$ cat src/rtl/int_div_seq.sv
// Iterative restoring divider: one quotient bit per cycle using an external subtractor.
// Optional two's-complement operation is enabled by defining INT_DIV_SIGNED_EN.
module int_div_seq #(
  parameter int WIDTH = 4
) (
  input  logic             clk,
  input  logic             rst_n,
  input  logic             start,
  input  logic [WIDTH-1:0] dividend,
  input  logic [WIDTH-1:0] divisor,
  output logic             busy,
  output logic             done,
  output logic [WIDTH-1:0] quotient,
  output logic [WIDTH-1:0] remainder,
  output logic             div_by_zero,
  output logic [WIDTH-1:0] sub_a,
  output logic [WIDTH-1:0] sub_b,
  input  logic [WIDTH-1:0] sub_diff,
  input  logic             sub_bout
);

  localparam int CW = $clog2(WIDTH + 1);

  typedef enum logic [1:0] {IDLE, RUN, FIN} state_t;

  state_t           state;
  logic [WIDTH-1:0] dv;
  logic [WIDTH-1:0] q;
  logic [WIDTH-1:0] rem;
  logic [CW-1:0]    count;
  logic             dz;
  logic [WIDTH-1:0] shifted;
  logic [WIDTH-1:0] op_a;
  logic [WIDTH-1:0] op_b;
  logic [WIDTH-1:0] q_final;
  logic [WIDTH-1:0] r_final;

`ifdef INT_DIV_SIGNED_EN
  logic neg_q;
  logic neg_r;

  // The core only ever sees magnitudes; most-negative maps onto itself, read as unsigned.
  assign op_a    = dividend[WIDTH-1] ? (~dividend + 1'b1) : dividend;
  assign op_b    = divisor[WIDTH-1]  ? (~divisor + 1'b1)  : divisor;
  assign q_final = neg_q ? (~q + 1'b1) : q;
  assign r_final = neg_r ? (~rem + 1'b1) : rem;
`else
  assign op_a    = dividend;
  assign op_b    = divisor;
  assign q_final = q;
  assign r_final = rem;
`endif

  // The partial remainder is below both dv and 2^i here, so the shift never loses a bit.
  assign shifted = {rem[WIDTH-2:0], q[WIDTH-1]};
  assign sub_a   = (state == RUN) ? shifted : '0;
  assign sub_b   = (state == RUN) ? dv : '0;

  always_ff @(posedge clk or negedge rst_n) begin
    if (!rst_n) begin
      state       <= IDLE;
      busy        <= 1'b0;
      done        <= 1'b0;
      quotient    <= '0;
      remainder   <= '0;
      div_by_zero <= 1'b0;
      dv          <= '0;
      q           <= '0;
      rem         <= '0;
      count       <= '0;
      dz          <= 1'b0;
`ifdef INT_DIV_SIGNED_EN
      neg_q       <= 1'b0;
      neg_r       <= 1'b0;
`endif
    end else begin
      done <= 1'b0;
      case (state)
        IDLE: begin
          // The cycle showing done belongs to the finishing operation, so start waits one more.
          if (start && !done) begin
            busy <= 1'b1;
            rem  <= '0;
`ifdef INT_DIV_SIGNED_EN
            neg_q <= dividend[WIDTH-1] ^ divisor[WIDTH-1];
            neg_r <= dividend[WIDTH-1];
`endif
            if (divisor == '0) begin
              dz    <= 1'b1;
              q     <= dividend;
              dv    <= '0;
              count <= '0;
              state <= FIN;
            end else begin
              dz    <= 1'b0;
              q     <= op_a;
              dv    <= op_b;
              count <= CW'(WIDTH);
              state <= RUN;
            end
          end
        end
        RUN: begin
          rem   <= sub_bout ? shifted : sub_diff;
          q     <= {q[WIDTH-2:0], ~sub_bout};
          count <= count - 1'b1;
          if (count == CW'(1)) state <= FIN;
        end
        FIN: begin
          busy  <= 1'b0;
          done  <= 1'b1;
          state <= IDLE;
          if (dz) begin
            quotient    <= '1;
            remainder   <= q;
            div_by_zero <= 1'b1;
          end else begin
            quotient    <= q_final;
            remainder   <= r_final;
            div_by_zero <= 1'b0;
          end
        end
        default: state <= IDLE;
      endcase
    end
  end

endmodule
$ cat config.mk
export PLATFORM = asap7
export DESIGN_NAME = int_div_seq
export DESIGN_NICKNAME = d
export VERILOG_FILES = /design/src/rtl/int_div_seq.sv
export SDC_FILE = /design/constraint.sdc
export NUM_CORES = 1
export LEC_CHECK = 0
export BUFFER_PORTS_ARGS = -buffer_cell BUFx2_ASAP7_75t_R
export CAP_MARGIN = 20
export CORE_MARGIN = 0.75
export CORE_UTILIZATION = 45
export CORNER = WC
export CTS_CLUSTER_DIAMETER = 40
export CTS_CLUSTER_SIZE = 40
export DETAILED_ROUTE_END_ITERATION = 10
export GPL_TIMING_DRIVEN = 0
export HOLD_SLACK_MARGIN = 2.0
export PLACE_DENSITY = 0.69
export SYNTH_ARGS = -nofsm -noshare
export SYNTH_HDL_FRONTEND = slang
export SYNTH_SLANG_ARGS = --single-unit
$ cat constraint.sdc
# times in ps, capacitances in fF
create_clock -name clk -period 760 [get_ports clk]
set_clock_uncertainty 20 [all_clocks]
set_input_delay 38 -clock clk [delete_from_list [all_inputs] [get_ports clk]]
set_output_delay 38 -clock clk [all_outputs]
set_load 10 [all_outputs]
[Yosys cells after proc, flatten, opt, wreduce, memory -nomap -nowiden]
Cells that the tools add are included.
W data, S select, Z words.
Storage, ports and cells
  ROM bits: 0
  bits of input ports: 16
  memories kept: 0
  logic and storage cells: 50
  bits in registers: 29
  RAM bits: 0
  output and inout port bits: 19
  bits in latches: 0
Cells by class
  divide/modulo/power cells: 0
  shift operators: 0
  add/sub/neg operators: 1
  bitwise gates (word level): 1
  order comparisons: 0
  multipliers: 0
  mux-type cells: 22
  reduce and logical (&&, ||, !) cells: 10
  eq/ne operators: 5
Operators by type and width (count)
  $mux W4: 8
  $pmux W4 S2: 2
  $reduce_and A2 Y1: 4
  $mux W2: 3
  $mux W3: 2
  $pmux W3 S2: 1
  $logic_not A4 Y1: 1
  $mux W1: 4
  $pmux W2 S2: 1
  $reduce_bool A2 Y1: 2
  $eq A3 B1 Y1 const B: 1
  $sub A3 B1 Y3 const B: 1
  $eq A2 B1 Y1 const B: 1
  $eq A2 B2 Y1 const B: 1
  $logic_not A2 Y1: 1
  $ne A2 B1 Y1 const B: 1
  $ne A2 B2 Y1 const B: 1
  $pmux W1 S2: 1
  $logic_and A1 B1 Y1: 1
  $logic_not A1 Y1: 1
  $not A1 Y1: 1

[Logic depth before layout (Yosys ltp)]
Gate-level depths: netlist (run 1).
  depth in word-level cells: 4
  mapped depth: 5
  mapped depth without buffers: 5

[Least setup slack after synthesis (run 1)]
No wires, ideal clock.
  kind: reg-to-output
  start point: register state[0]
  end point: output sub_a[3]
  stages on the path, launching flop included: 5
  arrival: 312.8 ps
  slack: 389.2 ps
  buffers on the path: 1
  data required time: 702.0 ps
  cell sequence: DFFASRHQNx1 -> INVx2 -> NAND2x1 -> BUFx2 -> NOR2x1
Between the ends
  cells in the longest elaborated chain, start to end: 2
Ends and longest elaborated chain
  start, declared: RTL line 26  | state_t state;
  start signal, assigned: RTL line 61  | state <= IDLE;
  start signal, assigned: RTL line 93  | state <= FIN;
  start signal, assigned: RTL line 99  | state <= RUN;
  $eq A2 B1 Y1: RTL line 56  | assign sub_a = (state == RUN) ? shifted : '0;
  $mux W4: RTL line 56
  end, declared: RTL line 16  | output logic [WIDTH-1:0] sub_a,
Every way passes these cells.

[Final worst setup path (run 1)]
  start point: register state[0]
  end point: output sub_b[0]
Between the ends
  cells in the longest elaborated chain, start to end: 2
Ends and longest elaborated chain
  $eq A2 B1 Y1: RTL line 57  | assign sub_b = (state == RUN) ? dv : '0;
  $mux W4: RTL line 57
  end, declared: RTL line 17  | output logic [WIDTH-1:0] sub_b,
Every way passes these cells.

==> impl_metrics.toml, run 1 <==
[drt]
avgViaCountPerCell = 5.947
first_iter_violations = 60
m3_length_um = 217
routed_wl_um = 419
detail-route-antenna-nets = 0
firstDrtPassIters = 2
dr_wl_m4_um = 34
vias = 1695
m2_length_um = 141
post_drt_wl_per_cell_um = 1.470
drc = 0

[finish]
syn2layout_area_growth_pct = 32.14
diodes = 0
drive_gt1_share_pct = 38.72
fin_util_pct = 61.16
nNetsFinal = 251
layout_common_cells = "BUFx2 (60), DFFASRHQNx1 (29), TIEHIx1 (29), INVx1 (22), AO21x1 (13)"
final_common_cell = "BUFx2"

[clock_tree]
cts-root-buf = "BUFx2"
clk_latency_ps = 73
clkTransAtPathRegs_ps = 41
clockBufferDepth = 2
h-tree-depth = 2
cts_setup_buffers = 0
cts_tree = "built"
hold_buffers = 16
cts_made_buffers = 5
ctsResizeCount = 0
cts_sinks = 29

[sta]
tns_ps = 0
drv_slew = 0
maxSlewHeadroom_pct = 38.08
rsz0062_at_grt = "false"
tightest_slew_ps = 198.1
setup_viol = 0
finalCritPeriodShare_pct = 64.09
final.min_clock_period_ps = 487.1
holdWs_ps = 12.40
fmax_mhz = 2053
hold_viol_final = 0

[synthesis]
syn_inst = 150
ys_ff_latch = 29
async_flop_share_pct = 100.0
synth_ff_type = "DFFASRHQNx1"
yosysTopAreaCellShare_pct = 50.91
yosys_warnings = 1
synth_top_area_cell = "DFFASRHQNx1"
syn_area_um2 = 21.59
yosys.cell_types.count = 27
yosysSeqAreaShare_pct = 50.91
yosys-top-cells-area = "DFFASRHQNx1 (51%), AO21x1 (5.3%), AND3x1 (4.5%), INVx1 (4.5%), NAND2x1 (4.5%)"
syn_area_per_cell_um2 = 0.1440

[worst_setup_path]
cp.required_ps = 702
reg2reg_from = "state[0]$_DFFE_PN0P_"
reg2reg_depth = 5
rrSetupSlack_ps = 354
r2r-end = "r_final[1]$_DFFE_PN0P_"
cp_max_fo = 10
crit_path_start_kind = "register"
cp-end-kind = "output pin"
arrival_ps = 429
worstSetupPathType = "register to output pin"

[global_route]
gr-usage-all-layers_pct = 8.018
grt_pass1_vias = 1643
overflow = 0
grt_max_degree = 30
grt_pass1_wl_um = 709

[placement]
place.gp.congestion = 0.5083
hpwl_um = 303.4
portBuffers = 34

[job]
drv_cap = 0

[die]
row_count = 25
start_util_pct = 46.28
core_area_um2 = 46.66
fp.dieArea_um2 = 71.01
pin_count = 35
die_x_um = 8.427
die_h_um = 8.427

[power_and_ir_drop]
power.density_nw_per_um2 = 7950
ir_worst_vdd_mv = 1.369
power.leakage_nw = 261.6

[min_path]
whs_path_depth = 3
hold_class = "primary input to register"
min_from = "sub_bout"
min_to = "q[0]$_DFFE_PN0P_"

[outcome]
status = "complete, no violations"
==> worst max-delay path: stages, from the launching register on <==
cell	delay, ps
DFFASRHQNx1	126
INVx2	37
NAND2x1	32
BUFx2	71
NOR2x1	29
BUFx2	59
==> final cells by class <==
type | count | area [µm²]
clock buffers | 7 | 0.6124
inverters | 25 | 1.210
tie cells | 29 | 1.268
plain buffers | 7 | 0.6124
fillers | 280 | 18.12
flip-flops and latches | 29 | 10.99
repair buffers | 50 | 3.645
well taps | 50 | 1.458
multi-input cells | 88 | 8.733
==> per-layer routing <==
metal  track usage (%)  vias to the layer above  part of all wire [%]
M1                   -                      636                     -
M2               16.86                      945                    34
M3               16.61                       84                    52
M4               2.703                       30                   8.1
M5               3.032                        0                   6.2
M6                   0                        0                     0
M7                   0                        -                     0
==> through the flow <==
| stage | setup slack, ps | cell area, µm² | instances | power (W) |
|---|---|---|---|---|
| finish | 272.9 | 28.53 | 285 | 0.0002268 |
| global route | 250.0 | 28.53 | 285 | 0.0002355 |
| CTS | 271.8 | 28.53 | 285 | 0.0002274 |
| detailed placement | 361.2 | 26.75 | 262 | 0.0002058 |
| global placement | 365.8 | 26.75 | 262 | 0.0002040 |
| floorplan | 389.2 | 22.82 | 178 | 0.0001833 |
==> cell usage after synthesis, types with 2 or more instances <==
master / n
DFFASRHQNx1: 29
INVx1: 22
AO21x1: 13
AND3x1: 11
NAND2x1: 11
NOR2x1: 9
AOI21x1: 7
OA21x2: 7
OA211x2: 6
AND2x2: 5
AO21x2: 4
BUFx2: 4
OR3x1: 4
AO32x1: 3
BUFx3: 2
OAI22x1: 2
==> cell families (layout without fill, tap and decap cells) <==
kind of cell / count (synthesis) / in the layout / share of synthesized area, %
flops: 29 / 29 / 50.91
simple gates: 43 / 43 / 18.10
buf+inv: 32 / 89 / 8.440
compound gates: 45 / 45 / 22.35
other cells: 1 / 29 / 0.2026
==> worst max-delay path by stage <==
stage,from,endpoint,slack [ps],cells after the start
after CTS,state[0]$_DFFE_PN0P_,sub_b[0],272,5
after detailed placement,state[0]$_DFFE_PN0P_,sub_b[0],361,5
final,state[0]$_DFFE_PN0P_,sub_b[0],273,5
after global routing,state[0]$_DFFE_PN0P_,sub_b[1],250,5
after global placement,state[0]$_DFFE_PN0P_,sub_a[3],366,5
after floorplan,state[0]$_DFFE_PN0P_,sub_a[3],389,4
==> report_power, final <==
part           switching, W   total, W  leakage [nW]  internal, W
sequential        0.0000144  0.0000736          68.7    0.0000591
clock             0.0000112  0.0000209          8.96   0.00000967
combinational     0.0000833   0.000132           184    0.0000489
total              0.000109   0.000227           262     0.000118
==> sequential cells by signal (all words and copies together) (netlist names) <==
name	cells
q	4
busy	1
remainder	4
state	2
dz	1
dv	4
div_by_zero	1
done	1
r_final	4
quotient	4
count	3
(Power assumes the default switching activity.)
==> inputs of run 2 (changes only) <==
==> constraint.sdc (replaced) <==
# times in ps, capacitances in fF
create_clock -name clk -period 450 [get_ports clk]
set_clock_uncertainty 20 [all_clocks]
set_input_delay 22.5 -clock clk [delete_from_list [all_inputs] [get_ports clk]]
set_output_delay 22.5 -clock clk [all_outputs]
set_load 10 [all_outputs]
==> run 2 against run 1 <==
  * Via count up 2.2%
  * Core utilization up 0.78 points
  * Combinational power up 74%
  * Total power up 71%
  * Sequential share of layout area down 0.49 points
  * Design area up 1.3%
  * Non-clock buffer count up 5
  * Wire length up 1.9%
  * Cell count up 1.8%
  * Setup slack worse by 250 ps
  * Register-to-register slack worse by 290 ps
==> impl_metrics.toml, run 2 (synthesized netlist as in run 1, its figures left out) <==
[outcome]
status = "complete, no violations"

[sta]
finalCritPeriodShare_pct = 95.47
fmax_mhz = 2328
tns_ps = 0
maxSlewHeadroom_pct = 37.61
hold_viol_final = 0
tightest_slew_ps = 199.6
drv_slew = 0
final.min_clock_period_ps = 429.6
setup_viol = 0
holdWs_ps = 2.427
rsz0062_at_grt = "false"

[drt]
vias = 1733
avgViaCountPerCell = 5.976
post_drt_wl_per_cell_um = 1.472
drc = 0
first_iter_violations = 47
routed_wl_um = 427
firstDrtPassIters = 2
detail-route-antenna-nets = 0

[worst_setup_path]
crit_start = "state[0]$_DFFE_PN0P_"
cp.required_ps = 408
crit_end = "sub_b[0]"
cp-end-kind = "output pin"
crit_top_cell = "BUFx2"
cpMaxStageDelayCell = "DFFASRHQNx1"
rrSetupSlack_ps = 66
r2r-end = "q[0]$_DFFE_PN0P_"
crit_path_start_kind = "register"
arrival_ps = 387
slowest_delay_ps = 100
worstSetupPathType = "register to output pin"
reg2reg_depth = 5
reg2reg_from = "state[1]$_DFFE_PN0P_"
critical_path.cell_chain = "INVx2 -> NAND2x1 -> BUFx2 -> NOR2x1 -> BUFx2"
cp_max_fo = 10

[power_and_ir_drop]
power.density_nw_per_um2 = 13400
power.leakage_nw = 266.8
ir_worst_vdd_mv = 2.493

[global_route]
grt_pass1_wl_um = 719
overflow = 0
grt_pass1_vias = 1670
grt_max_degree = 30
gr-usage-all-layers_pct = 8.136

[die]
row_count = 25
pin_count = 35
start_util_pct = 46.28
die_h_um = 8.427
core_area_um2 = 46.66
fp.dieArea_um2 = 71.01
die_x_um = 8.427

[clock_tree]
cts_tree = "built"
cts_sinks = 29
cts-root-buf = "BUFx2"
h-tree-depth = 2
clk_latency_ps = 73
clockBufferDepth = 2
ctsResizeCount = 0
cts_made_buffers = 5
clkTransAtPathRegs_ps = 41

[finish]
layout_common_cells = "BUFx2 (65), DFFASRHQNx1 (29), TIEHIx1 (29), INVx1 (22), AO21x1 (13)"
final_cell_area_um2 = 28.90
final_common_cell = "BUFx2"
nFillCells = 275
drive_gt1_share_pct = 40.00
diodes = 0
nNetsFinal = 256
syn2layout_area_growth_pct = 33.83
final_cells = 290

[placement]
place_inst = 262
hpwl_um = 303.4
portBuffers = 34
place.gp.congestion = 0.5083
place_area_um2 = 26.75

[job]
drv_cap = 0

[min_path]
hold_class = "primary input to asynchronous set/reset pin"
[run 2: cell count changes in the layout (fill, tap and decap cells not counted)]
cell / change
BUFx2: +5
[run 2: power breakdown]
group | total, W | internal, W | switching, W
combinational | 0.000230 | 0.0000852 | 0.000144
clock | 0.0000353 | 0.0000163 | 0.0000190
sequential | 0.000122 | 0.0000997 | 0.0000222
total | 0.000387 | 0.000201 | 0.000186
[run 2: timing repair]
item	in CTS	in global routing
hold endpoints to repair	41	1
setup buffers	2	0
hold buffers	18	1
endpoints found under the setup margin	5	0
[run 2: through the flow]
stage	util, %	power, W	setup WS [ps]
floorplan	-	0.0003094	87.10
global placement	57.34	0.0003443	61.02
detailed placement	57.34	0.0003475	56.76
CTS	61.78	0.0003872	19.76
global route	61.94	0.0004015	0.6198
finish	61.94	0.0003871	20.40
[run 2: area by class of cell]
| class | count | area, µm² | area share (%) |
|---|---|---|---|
| buffer | 7 | 0.6124 | 2.119 |
| clock buffer | 7 | 0.6124 | 2.119 |
| inverter | 25 | 1.210 | 4.188 |
| multi-input combinational | 88 | 8.733 | 30.22 |
| sequential | 29 | 10.99 | 38.04 |
| tap | 50 | 1.458 | 5.045 |
| tie | 29 | 1.268 | 4.389 |
| timing repair buffer | 55 | 4.010 | 13.87 |
[run 2: per-layer routing]
metal	up-vias	routed length, µm	track usage [%]
M6	0	0	0
M2	962	143	16.92
M4	30	37	2.703
M1	646	-	-
M7	-	0	0
M3	95	221	17.17
M5	0	24	2.906
[run 2: how the worst min path moves through the flow]
stage	start	end	depth (start not counted)
2_1_floorplan	rst_n	busy$_DFFE_PN0P_	0
3_3_place_gp	divisor[1]	dv[1]$_DFFE_PN0P_	2
3_5_place_dp	divisor[1]	dv[1]$_DFFE_PN0P_	2
4_1_cts	sub_diff[2]	r_final[2]$_DFFE_PN0P_	5
5_1_grt	divisor[1]	dv[1]$_DFFE_PN0P_	4
6_report	rst_n	remainder[0]$_DFFE_PN0P_	3
[run 2: worst max-delay path, delay by kind of cell (launching register included)]
kind          cells  cell delay, ps
simple gates      2              57
flops             1             100
buf+inv           3             154
==> inputs of run 3 (changes only) <==
--- a/config.mk
+++ b/config.mk
@@ -5,6 +5,7 @@
 export SDC_FILE = /design/constraint.sdc
 export NUM_CORES = 1
 export LEC_CHECK = 0
+export ABC_AREA = 1
 export BUFFER_PORTS_ARGS = -buffer_cell BUFx2_ASAP7_75t_R
 export CAP_MARGIN = 20
 export CORE_MARGIN = 0.75
@@ -15,7 +16,7 @@
 export DETAILED_ROUTE_END_ITERATION = 10
 export GPL_TIMING_DRIVEN = 0
 export HOLD_SLACK_MARGIN = 2.0
-export PLACE_DENSITY = 0.69
+export PLACE_DENSITY = 0.68
 export SYNTH_ARGS = -nofsm -noshare
 export SYNTH_HDL_FRONTEND = slang
 export SYNTH_SLANG_ARGS = --single-unit
==> run 3 against run 2 <==
  * Global-route usage fell by 0.33 points
  * Core utilization rose by 1.8 points
  * Critical path depth rose by 1
  * Sequential share of layout area fell by 4.1 points
  * Largest cell class unchanged
  * Die area rose by 8.8%
==> impl_metrics.toml, run 3 <==
[worst_setup_path]
cp.required_ps = 408
arrival_ps = 387
critical_path.cell_chain = "BUFx12f -> INVx5 -> NAND2x2 -> BUFx12f -> NOR2x1 -> BUFx2"
worstSetupPathType = "register to output pin"
path_buf_inv = 4
critPathTopFamily = "buffers and inverters"
cp_max_fo = 10
cp-end-kind = "output pin"
crit_top_cell = "BUFx12f"
slowest_delay_ps = 104
reg2reg_depth = 6
critical_path_depth = 6
crit_path_start_kind = "register"
cpMaxStageDelayCell = "DFFASRHQNx1"

[sta]
fmax_mhz = 2328
tns_ps = 0
finalCritPeriodShare_pct = 95.47
final.min_clock_period_ps = 429.6
hold_viol_final = 0
setup_ws_ps = 20.39
setup_viol = 0
rsz0062_at_grt = "false"
maxSlewHeadroom_pct = 39.50
drv_slew = 0
tightest_slew_ps = 193.6

[drt]
first_iter_violations = 12
avgViaCountPerCell = 5.305
vias = 1687
routed_wl_um = 419
post_drt_wl_per_cell_um = 1.318
drc = 0
detail-route-antenna-nets = 0
firstDrtPassIters = 3

[finish]
nNetsFinal = 281
final_common_cell = "BUFx2"
fin_util_pct = 63.75
layout_common_cells = "BUFx2 (72), NOR2x1 (36), DFFASRHQNx1 (29), TIEHIx1 (29), INVx1 (21)"
syn2layout_area_growth_pct = 35.43
drive_gt1_share_pct = 36.47
diodes = 0

[global_route]
m4_usage_pct = 2.684
overflow = 0
use_m3_pct = 16.54
grt_pass1_vias = 1739
top_usage_layer = "M3"
grt_use_m2_pct = 15.78
grt_pass1_wl_um = 758
grt_max_degree = 30
gr-usage-all-layers_pct = 7.810

[die]
start_util_pct = 47.07
die_x_um = 8.789
pin_count = 35
fp.dieArea_um2 = 77.25
die_h_um = 8.789
core_area_um2 = 50.80
row_count = 26

[power_and_ir_drop]
combPwrFrac_pct = 58.6
power.leakage_nw = 315.2
p_int_w = 0.0002092
sw_frac_of_total_pct = 49.35
p_clk_share_pct = 11.6
seqPwrFrac_pct = 29.8
ir_worst_vdd_mv = 2.419
p_switching_w = 0.0002041
power.density_nw_per_um2 = 12770

[synthesis]
syn_inst = 164
synth_top_area_cell = "DFFASRHQNx1"
synth_ff_type = "DFFASRHQNx1"
synth_most_common_cell = "NOR2x1"
yosys-top-cells-area = "DFFASRHQNx1 (46%), NOR2x1 (13%), OAI21x1 (9.3%), AOI21x1 (5.9%), NAND2x1 (4.4%)"
yosysSeqAreaShare_pct = 45.98
yosysTopAreaCellShare_pct = 45.98
synth_top_cells_by_count = "NOR2x1 (36), DFFASRHQNx1 (29), INVx1 (21)"
async_flop_share_pct = 100.0
syn_area_um2 = 23.91
yosys_warnings = 1
yosys.cell_types.count = 22
syn_area_per_cell_um2 = 0.1458
ys_ff_latch = 29

[placement]
place.gp.congestion = 0.5234
portBuffers = 34
pre_cts_ws_ps = 87.68
hpwl_um = 316

[clock_tree]
cts_tree = "built"
cts-root-buf = "BUFx2"
clk_latency_ps = 73
clkTransAtPathRegs_ps = 43
h-tree-depth = 2
cts_sinks = 29
cts_made_buffers = 5
clockBufferDepth = 2

[outcome]
status = "complete, no violations"

[min_path]
hold_class = "primary input to asynchronous set/reset pin"

[job]
drv_cap = 0
==> run 3: path summary, 6_finish.rpt <==
| check | start | endpoint | slack, ps |
|---|---|---|---|
| max reg2reg | state[1]$_DFFE_PN0P_ | q[0]$_DFFE_PN0P_ | 69 |
| min reg2reg | r_final[3]$_DFFE_PN0P_ | r_final[3]$_DFFE_PN0P_ | 61 |
| min in group clk | sub_diff[0] | r_final[0]$_DFFE_PN0P_ | 6 |
| max in group asynchronous | rst_n | q[1]$_DFFE_PN0P_ | 356 |
| min | rst_n | r_final[0]$_DFFE_PN0P_ | 1 |
| max | state[0]$_DFFE_PN0P_ | sub_b[3] | 20 |
==> run 3: worst min-delay path: cells and delay by family <==
family / cells / cell delay (ps)
buf+inv: 3 / 131
==> run 3: logic make-up (layout without fill, tap and decap cells) <==
family          after synthesis  in the layout  share of synthesized area [%]
compound gates               45             45                          21.46
flops                        29             29                          45.98
buf+inv                      31            105                          9.634
other cells                   1             29                         0.1829
simple gates                 58             58                          22.74
==> run 3: metal layers <==
metal,vias up,routed length [µm]
M7,-,0
M6,0,0
M5,0,20
M4,31,24
M3,73,219
M2,901,155
M1,682,-
==> run 3: metrics by stage <==
step                      total power [W]  std cells  hold WS (ps)  instance area [µm²]
after floorplan                 0.0003243        192        -25.75                25.14
after global placement          0.0003583        278         40.47                29.13
after CTS                       0.0004147        315         2.909                32.16
after global routing            0.0004305        318         2.351                32.38
after detailed placement        0.0003617        278         41.34                29.13
final                           0.0004136        318         1.400                32.38
==> run 3: what timing repair did <==
| action | in CTS | in global routing |
|---|---|---|
| endpoints found under the hold margin | 45 | 1 |
| endpoints found under the setup margin | 0 | 8 |
| hold buffers | 29 | 1 |
| gates resized for setup | 0 | 0 |
| setup buffers | 0 | 2 |
==> run 3: area by class of cell <==
| cell class | count | area [µm²] |
|---|---|---|
| Inverter | 24 | 1.152 |
| Clock buffer | 8 | 0.9185 |
| Fill cell | 298 | 18.41 |
| Timing Repair Buffer | 66 | 4.811 |
| Tap cell | 52 | 1.516 |
| Multi-Input combinational cell | 103 | 10.57 |
| Buffer | 7 | 1.152 |
| Sequential cell | 29 | 10.99 |
| Tie cell | 29 | 1.268 |
==> run 3: power groups by stage <==
stage | clock network (W) | registers, W | logic (W)
final | 0.0000479 | 0.000123 | 0.000242
after CTS | 0.0000483 | 0.000125 | 0.000242
after detailed placement | 0 | 0.000127 | 0.000235
after global routing | 0.0000504 | 0.000126 | 0.000254
after global placement | 0 | 0.000126 | 0.000233
after floorplan | 0 | 0.000123 | 0.000201
